File: config.mk
export PLATFORM = ihp-sg13g2
export DESIGN_NAME = ifetch_unit_flat
export DESIGN_NICKNAME = d
export VERILOG_FILES = /design/src/rtl/ifetch_unit_pkg.sv /design/src/rtl/ifetch_unit_if.sv /design/src/rtl/ifetch_unit_timeout_ctr.sv /design/src/rtl/ifetch_unit.sv /design/src/flat_wrapper.sv
export SDC_FILE = /design/constraint.sdc
export NUM_CORES = 1
export LEC_CHECK = 0
export BUFFER_PORTS_ARGS = -buffer_cell sg13g2_buf_4
export CAP_MARGIN = 40
export CORE_MARGIN = 24
export CORE_UTILIZATION = 30
export CTS_CLUSTER_SIZE = 8
export DETAILED_ROUTE_END_ITERATION = 8
export HOLD_SLACK_MARGIN = 0.02
export SETUP_SLACK_MARGIN = 0.15
export SLEW_MARGIN = 40
export SYNTH_ARGS = -nofsm -noshare
export SYNTH_HDL_FRONTEND = slang
export SYNTH_SLANG_ARGS = --single-unit
File: constraint.sdc
create_clock -name clk -period 2.2 [get_ports clk]
set_input_delay 0 -clock clk [delete_from_list [all_inputs] [get_ports clk]]
set_output_delay 0 -clock clk [all_outputs]
set_load 0.05 [all_outputs]
File: src/rtl/ifetch_unit_pkg.sv
// Shared types and constants for the instruction-fetch unit.
// Holds the fetch FSM encoding, fault cause codes and the canonical NOP.
package rv_fetch_pkg;

    typedef enum logic [2:0] {
        IDLE,
        REQ,
        WAIT,
        HOLD,
        FAULT
    } fetch_state_t;

    typedef enum logic [1:0] {
        FC_NONE     = 2'd0,
        FC_MISALIGN = 2'd1,
        FC_BUS_ERR  = 2'd2,
        FC_TIMEOUT  = 2'd3
    } fault_cause_t;

    localparam logic [31:0] RV_NOP = 32'h0000_0013;

endpackage

File: src/rtl/ifetch_unit_if.sv
// Request/grant/response bus between the fetch unit (master) and instruction memory (slave).
interface ifetch_unit_if;

    logic        req;
    logic [31:0] addr;
    logic        gnt;
    logic        rvalid;
    logic [31:0] rdata;
    logic        err;

    modport master (
        output req,
        output addr,
        input  gnt,
        input  rvalid,
        input  rdata,
        input  err
    );

    modport slave (
        input  req,
        input  addr,
        output gnt,
        output rvalid,
        output rdata,
        output err
    );

endinterface

File: src/rtl/ifetch_unit_timeout_ctr.sv
// Counts cycles while a memory transaction is outstanding and flags the last allowed cycle.
module fetch_timeout_ctr #(
    parameter int TIMEOUT_CYCLES = 16
) (
    input  logic clk,
    input  logic rst,
    input  logic clr,
    input  logic en,
    output logic expire
);

    localparam int W = $clog2(TIMEOUT_CYCLES + 1);
    localparam logic [W-1:0] LAST = W'(TIMEOUT_CYCLES - 1);

    logic [W-1:0] count;

    always_ff @(posedge clk) begin
        if (rst || clr) begin
            count <= '0;
        end else if (en) begin
            count <= count + W'(1);
        end
    end

    assign expire = en && (count == LAST);

endmodule

File: src/rtl/ifetch_unit.sv
// Instruction-fetch reader: issues one imem transaction per pc, hands the word to decode,
// and latches misalignment, bus errors and timeouts as a sticky fault.
module ifetch_unit
    import rv_fetch_pkg::*;
#(
    parameter int          TIMEOUT_CYCLES = 16,
    parameter logic [31:0] NOP_INSTR      = RV_NOP
) (
    input  logic                clk,
    input  logic                rst,
    input  logic [31:0]         pc,
    input  logic                fetch_en,
    ifetch_unit_if.master       imem,
    output logic [31:0]         instr,
    output logic [31:0]         instr_pc,
    output logic                instr_valid,
    input  logic                instr_ready,
    output logic                pc_stall,
    output logic                fault,
    output logic [1:0]          fault_cause,
    input  logic                fault_clr
);

    fetch_state_t state, state_next;
    fault_cause_t cause_q, cause_next;

    logic [31:0] addr_q;
    logic        load_addr;
    logic        deliver;
    logic        consume;
    logic        set_fault;
    logic        clear_fault;
    logic        busy;
    logic        expire;

    assign busy = (state == REQ) || (state == WAIT);

    fetch_timeout_ctr #(
        .TIMEOUT_CYCLES(TIMEOUT_CYCLES)
    ) u_timeout (
        .clk    (clk),
        .rst    (rst),
        .clr    (!busy),
        .en     (busy),
        .expire (expire)
    );

    // Completion events (gnt in REQ, rvalid in WAIT) are checked before expire so they win a tie.
    always_comb begin
        state_next  = state;
        cause_next  = FC_NONE;
        load_addr   = 1'b0;
        deliver     = 1'b0;
        consume     = 1'b0;
        set_fault   = 1'b0;
        clear_fault = 1'b0;
        case (state)
            IDLE: begin
                if (fetch_en) begin
                    if (pc[1:0] != 2'b00) begin
                        state_next = FAULT;
                        set_fault  = 1'b1;
                        cause_next = FC_MISALIGN;
                    end else begin
                        state_next = REQ;
                        load_addr  = 1'b1;
                    end
                end
            end
            REQ: begin
                if (imem.gnt) begin
                    state_next = WAIT;
                end else if (expire) begin
                    state_next = FAULT;
                    set_fault  = 1'b1;
                    cause_next = FC_TIMEOUT;
                end
            end
            WAIT: begin
                if (imem.rvalid) begin
                    if (imem.err) begin
                        state_next = FAULT;
                        set_fault  = 1'b1;
                        cause_next = FC_BUS_ERR;
                    end else begin
                        state_next = HOLD;
                        deliver    = 1'b1;
                    end
                end else if (expire) begin
                    state_next = FAULT;
                    set_fault  = 1'b1;
                    cause_next = FC_TIMEOUT;
                end
            end
            HOLD: begin
                if (instr_ready) begin
                    state_next = IDLE;
                    consume    = 1'b1;
                end
            end
            FAULT: begin
                if (fault_clr) begin
                    state_next  = IDLE;
                    clear_fault = 1'b1;
                end
            end
            default: state_next = IDLE;
        endcase
    end

    always_ff @(posedge clk) begin
        if (rst) begin
            state       <= IDLE;
            addr_q      <= '0;
            instr       <= NOP_INSTR;
            instr_pc    <= '0;
            instr_valid <= 1'b0;
            fault       <= 1'b0;
            cause_q     <= FC_NONE;
        end else begin
            state <= state_next;
            if (load_addr) begin
                addr_q <= {pc[31:2], 2'b00};
            end
            if (deliver) begin
                instr       <= imem.rdata;
                instr_pc    <= addr_q;
                instr_valid <= 1'b1;
            end
            if (consume) begin
                instr       <= NOP_INSTR;
                instr_valid <= 1'b0;
            end
            if (set_fault) begin
                fault   <= 1'b1;
                cause_q <= cause_next;
            end
            if (clear_fault) begin
                fault   <= 1'b0;
                cause_q <= FC_NONE;
            end
        end
    end

    assign imem.req    = (state == REQ);
    assign imem.addr   = addr_q;
    assign fault_cause = cause_q;
    // The pc register may only advance on the edge where decode takes the instruction.
    assign pc_stall    = !((state == HOLD) && instr_ready);

endmodule
File: src/flat_wrapper.sv
// flat-port wrapper written by rule: the top's interface ports become plain ports
module ifetch_unit_flat import rv_fetch_pkg::*;
#(
    parameter int          TIMEOUT_CYCLES = 16,
    parameter logic [31:0] NOP_INSTR      = RV_NOP
)
  (clk, rst, pc, fetch_en, instr, instr_pc, instr_valid, instr_ready, pc_stall, fault, fault_cause, fault_clr, imem_req, imem_addr, imem_gnt, imem_rvalid, imem_rdata, imem_err);
  ifetch_unit_if imem_i ();
  input  logic clk;
  input  logic rst;
  input  logic [31:0] pc;
  input  logic fetch_en;
  output logic [31:0] instr;
  output logic [31:0] instr_pc;
  output logic instr_valid;
  input  logic instr_ready;
  output logic pc_stall;
  output logic fault;
  output logic [1:0] fault_cause;
  input  logic fault_clr;
  output wire logic [$bits(imem_i.req)-1:0] imem_req;
  output wire logic [$bits(imem_i.addr)-1:0] imem_addr;
  input wire logic [$bits(imem_i.gnt)-1:0] imem_gnt;
  input wire logic [$bits(imem_i.rvalid)-1:0] imem_rvalid;
  input wire logic [$bits(imem_i.rdata)-1:0] imem_rdata;
  input wire logic [$bits(imem_i.err)-1:0] imem_err;
  assign imem_req = imem_i.req;
  assign imem_addr = imem_i.addr;
  assign imem_i.gnt = imem_gnt;
  assign imem_i.rvalid = imem_rvalid;
  assign imem_i.rdata = imem_rdata;
  assign imem_i.err = imem_err;
  ifetch_unit #(.TIMEOUT_CYCLES(TIMEOUT_CYCLES), .NOP_INSTR(NOP_INSTR)) u_core (.clk(clk), .rst(rst), .pc(pc), .fetch_en(fetch_en), .imem(imem_i), .instr(instr), .instr_pc(instr_pc), .instr_valid(instr_valid), .instr_ready(instr_ready), .pc_stall(pc_stall), .fault(fault), .fault_cause(fault_cause), .fault_clr(fault_clr));
endmodule
# Word-level counts from Yosys, hierarchy flattened
# Cells that the tools add are included.
# op_classes
n_bitwise,0
n_eq_ne,8
div,0
magnitude_cmp,0
reduce_logical,11
n_shift,0
addsub,1
n_mul,0
mux,33
# op_table
op,n
3-bit two-way mux,8
1-bit two-way mux,17
3-bit one-hot mux with 5 select lines,1
2-bit two-way mux,5
"3-bit by 2-bit == test with 1-bit output, second input constant",2
"2-bit != test, second input constant",3
2-bit one-hot mux with 3 select lines,1
"5-bit by 1-bit adder with 5-bit output, second input constant",1
"5-bit by 4-bit == test with 1-bit output, second input constant",1
2-bit OR reduction,2
"3-bit by 1-bit == test with 1-bit output, second input constant",1
"3-bit == test, second input constant",1
3-bit zero test,1
1-bit one-hot mux with 3 select lines,1
3-bit AND reduction,1
1-bit logical AND,2
1-bit zero test,2
1-bit logical OR,2
2-bit nonzero test,1
# word_totals
latchBits,0
mem_bits_ro,0
wordCells,61
mem_count,0
ramBits,0
inputBits,72
register_bits,104

# Depth between registers and ports, before layout
# logic_depth
word_depth,6
ltp_mapped,8
ltp_nobuf,5

# Modules after synthesis
# Synthesis repeated with hierarchy kept, for this count alone.
# hier_totals
cells_unflattened,489
area_unflattened_um2,8652.8
# modules_own_cells
module,instances,area_each_um2,cells_each
ifetch_unit,1,8235.5,466
fetch_timeout_ctr,1,417.3,23

# Least setup slack after synthesis
# Ideal clock, no wire load.
# synth_timing
kind,reg-to-reg
startpoint,reg u_core.state[0]
endpoint,reg u_core.instr_valid
required_time_ps,2077
setup_ps,123
stages_incl_launch_ff,7
arrival_time_ps,1146
slack_ps,931
cell_sequence,dfrbpq_1 nor2b_1 nand3_1 nand2b_1 buf_2 buf_4 a21oi_1
# synth_between
elab_chain_len,3
word_cells_on_any_way,5
# synth_rtl
element,line,source
from (decl),ifetch_unit.sv:24,"fetch_state_t state, state_next;"
from (signal assigned),ifetch_unit.sv:121,state <= state_next;
3-bit by 2-bit == test with 1-bit output,ifetch_unit.sv:57,case (state)
1-bit two-way mux,ifetch_unit.sv:57,
2-bit OR reduction (no source line),n/a,
to (signal assigned),ifetch_unit.sv:117,instr_valid <= 1'b0;
to (signal assigned),ifetch_unit.sv:128,instr_valid <= 1'b1;
to (signal assigned),ifetch_unit.sv:132,instr_valid <= 1'b0;
to (decl),ifetch_unit.sv:16,"output logic instr_valid,"
# Parallel ways exist; a longest one is shown, timed or not.
# A chain may end at the register's enable or synchronous reset.

# Worst setup path after layout
# layout_timing
startpoint,reg u_core.state[0]
endpoint,reg u_core.state[1]
# layout_between
elab_chain_len,6
word_cells_on_any_way,15
# layout_rtl
element,line,source
3-bit by 1-bit == test with 1-bit output / 3-bit by 2-bit == test with 1-bit output (equally long branches),"ifetch_unit.sv:36, ifetch_unit.sv:57",
1-bit logical OR,ifetch_unit.sv:36,assign busy = (state == REQ) || (state == WAIT);
1-bit logical AND,ifetch_unit_timeout_ctr.sv:25,assign expire = en && (count == LAST);
3-bit two-way mux,n/a,
"3-bit two-way mux, on equally long branches",n/a,
3-bit one-hot mux with 5 select lines,ifetch_unit.sv:57,
# Parallel ways exist; a longest one is shown, timed or not.

==> Flow_metrics.wiki <==
{| class="wikitable"
! Metric !! Value
|-
| Max-fanout violation count || 1
|-
| Net load switching power || about 1100 uW
|-
| Die Footprint || 46500 um^2
|-
| Category of the most critical setup path || reg2reg
|-
| Deepest level of the CTS H-tree || 4
|-
| Global-route wire length before repair || between 30000 and 40000 um
|-
| Aggregate global-route resource usage || 6.26%
|-
| Final Critical Period || about 1.7 ns
|-
| Gate count after technology mapping || 487
|-
| Clock tree from TritonCTS || done
|-
| Register clock-pin slew on the reported worst setup and hold paths || about 0.030 ns
|-
| Part of the power in combinational logic || 16.2%
|-
| Outcome || finished, violations left
|-
| Share of cells above drive strength 1 || between 20 and 25%
|-
| Sinks on Clock Net || roughly 100
|-
| Violated checks || max-fanout violations
|-
| Worst setup slack after layout || around 0.51 ns
|-
| Diode count || 0
|-
| Post-DP Area || 11500 um^2
|-
| Final design area excluding fillers || approximately 13000 um^2
|-
| Antenna violations before repair || 0
|-
| Leakage || slightly below 1 uW
|-
| Count of cells resized by post-cts repair || 0
|-
| Number of hold violations in the final report || 0
|-
| Routed wire length per instance || ~25 um
|-
| Post-CTS setup repair buffer count || 0
|-
| Int Power || about 4200 uW
|-
| Synth warn || 1
|-
| Number of buffers added by the clock tree synthesis step || 17
|-
| Routed wire length || 21500 um
|-
| Via/cell ratio || about 5
|-
| Sum of negative setup slack || 0 ns
|-
| Max_cap viols || 0
|-
| Synth unique cells || 27
|-
| Peak fanout along the critical path || 5
|-
| Maximum frequency from static timing analysis || slightly below 600 MHz
|-
| Data required, critical path || 2.38 ns
|-
| Path type of the worst min-delay path || in2reg
|-
| Number of iterations in the first detailed-routing pass || 4
|-
| Synthesized flop and latch total || ~100
|-
| P&R area growth vs syn || 59.2%
|-
| Sequential cell area in the final layout || between 5000 and 6000 um^2
|-
| Largest net degree at the start of global routing || 17
|-
| Maximum number of buffers from clock root to sink || 2
|-
| Area used by multi-input combinational logic || roughly 2800 um^2
|-
| Pin slew with the least headroom to its limit || about 0.31 ns
|-
| Fill cell total of the finished layout || between 1.5k and 2k
|-
| DPL Wire Length || approximately 17000 um
|-
| Tcrit/Tclk final || ~77%
|-
| Core region area || 27200 um^2
|-
| Skew-Pair Late Insertion Delay || 0.30 ns
|-
| Post-synthesis area per instance || about 17 um^2
|-
| Proportion of power drawn by the clock network || 31.2%
|-
| Vias post-DR || between 4k and 5k
|-
| Port Buffers || ~170
|-
| Critical path arrival || approximately 1.9 ns
|-
| Drc violations || 0
|-
| Tap cell instance count || 0
|-
| Headroom to the max-slew limit || between 80% and 90%
|-
| Portion of the post-synthesis area used by sequential elements || between 60 and 70%
|-
| Utilization of the core after routing || 49.3%
|-
| Sequential share of power || between 50% and 60%
|-
| Kind of launch point of the worst setup path || flip-flop
|-
| Number of core rows || 43
|-
| Total Nets Final || between 900 and 1k
|-
| Die Span Y || approximately 220 um
|-
| Ports placed on the boundary || 174
|-
| Routability congestion estimate from global placement || 0.538
|-
| Switching fraction of total power || approximately 21%
|-
| Number of global-route vias before repair || 4581
|-
| Power density normalized to cell area || about 390 nW/um^2
|-
| Antenna-violating nets left || 0
|-
| Worst IR drop on VDD || 7.67 mV
|-
| Remaining global-route overflow || 0
|-
| Fin. max-slew vios || 0
|-
| CTS hold repair buffers || 71
|-
| Skew final || 0.00348 ns
|-
| Final setup violating endpoints || 0
|-
| Setup crit end kind || flip-flop
|-
| Effective utilization at floorplan || a little under a third
|-
| Place WS || slightly below 0.8 ns
|-
| Synthesized cell area || between 8000 and 9000 um^2
|-
| DRT iter0 DRCs || approximately 130
|-
| DIE WIDTH || 216 um
|-
| Setup repair after global routing missed its margin || false
|-
| Total Power Consumption || roughly 5300 uW
|-
| Root cell of the clock tree || buf_8
|}
==> per-layer routing <==
layer	up-vias	global-route usage (%)	routed length (um)
Metal3	34	9.75	9390
Metal2	1884	16.0	11900
Metal4	0	0.0192	137
Metal5	-	0	0
Metal1	2302	-	-
==> state kept, by name (all words and copies together) (netlist names) <==
signal,count
u_core.instr,32
u_core.fault_cause,2
u_core.imem.addr,30
u_core.u_timeout.count,5
u_core.state,3
u_core.fault,1
u_core.instr_valid,1
u_core.instr_pc,30
==> cells in the mapped netlist <==
master / instances / area [um^2]
xor2_1: 2 / 29.0
buf_2: 7 / 63.5
inv_1: 4 / 21.8
nand2b_1: 7 / 63.5
a21oi_1: 102 / 925
mux2_1: 3 / 54.4
nor2b_1: 3 / 27.2
dfrbpq_1: 104 / 5090
xnor2_1: 1 / 14.5
tiehi: 1 / 7.26
and3_1: 1 / 12.7
a22oi_1: 2 / 21.7
nor3_2: 1 / 16.3
buf_8: 10 / 236
nor2_2: 1 / 10.9
nand2_2: 1 / 10.9
nor2_1: 14 / 102
o21ai_1: 3 / 27.2
or2_1: 6 / 54.4
a21o_1: 1 / 12.7
buf_1: 12 / 87.1
buf_4: 9 / 131
tielo: 1 / 7.26
nand3_1: 6 / 54.4
nand4_1: 1 / 10.9
nor4_1: 1 / 10.9
nand2_1: 183 / 1330
==> through the flow <==
step / instances / hold WS, ns
6_report: 865 / 0.0636
5_1_grt: 865 / 0.0535
4_1_cts: 865 / 0.0475
3_5_place_dp: 769 / 0.174
3_3_place_gp: 769 / 0.169
2_1_floorplan: 593 / 0.102
==> cell type report <==
type	count	area share (%)
Sequential cell	104	37.9
Timing Repair Buffer	285	29.4
Multi-Input combinational cell	339	20.8
Tie cell	108	5.84
Clock buffer	17	5.58
Clock inverter	8	0.324
Inverter	4	0.162
==> kinds of logic (layout without fill, tap and decap cells) <==
| kind of cell | after synthesis | in the layout | share of synthesized area, % |
|---|---|---|---|
| other cells | 2 | 108 | 0.172 |
| xor+xnor | 3 | 3 | 0.516 |
| mux | 3 | 3 | 0.645 |
| simple gates | 225 | 225 | 20.2 |
| buf+inv | 42 | 314 | 6.39 |
| flops | 104 | 104 | 60.4 |
| compound gates | 108 | 108 | 11.7 |
==> power groups by stage <==
stage	logic [uW]	clock network (uW)	registers [uW]
4_1_cts	860	1690	2780
6_report	858	1650	2780
3_3_place_gp	751	0	2800
3_5_place_dp	755	0	2800
5_1_grt	934	1760	2790
2_1_floorplan	360	0	2940
==> critical path, cell delays in order, from the launching register on <==
cell and delay, ns:
dfrbpq_1 0.24, nor2b_1 0.22, nand2b_1 0.13, inv_1 0.07, a22oi_1 0.08, dlygate4sd3_1 0.39, a21oi_1 0.07, dlygate4sd3_1 0.37
==> worst paths after layout <==
| kind | startpoint | endpoint | slack, ns | cells after the start |
|---|---|---|---|---|
| setup reg to reg | u_core.state[0] | u_core.state[1] | 0.51 | 7 |
| setup / recovery | u_core.state[0] | u_core.state[1] | 0.51 | 7 |
| hold / removal | imem_rvalid | u_core.fault_cause[0] | 0.06 | 4 |
| hold reg to reg | u_core.u_timeout.count[4] | u_core.u_timeout.count[4] | 0.30 | 2 |
==> cell usage in the layout, fill, tap and decap left out <==
cell type        n
a21o_1           1
a21oi_1        102
a22oi_1          2
and3_1           1
buf_1           41
buf_16          16
buf_2            4
buf_4          169
buf_8            1
dfrbpq_1       104
dlygate4sd3_1   71
inv_1           12
mux2_1           3
nand2_1        183
nand2_2          1
nand2b_1         7
nand3_1          6
nand4_1          1
nor2_1          14
nor2_2           1
nor2b_1          3
nor3_2           1
nor4_1           1
o21ai_1          3
or2_1            6
tiehi          104
tielo            4
xnor2_1          1
xor2_1           2
Power figures use the tool's default switching activity.
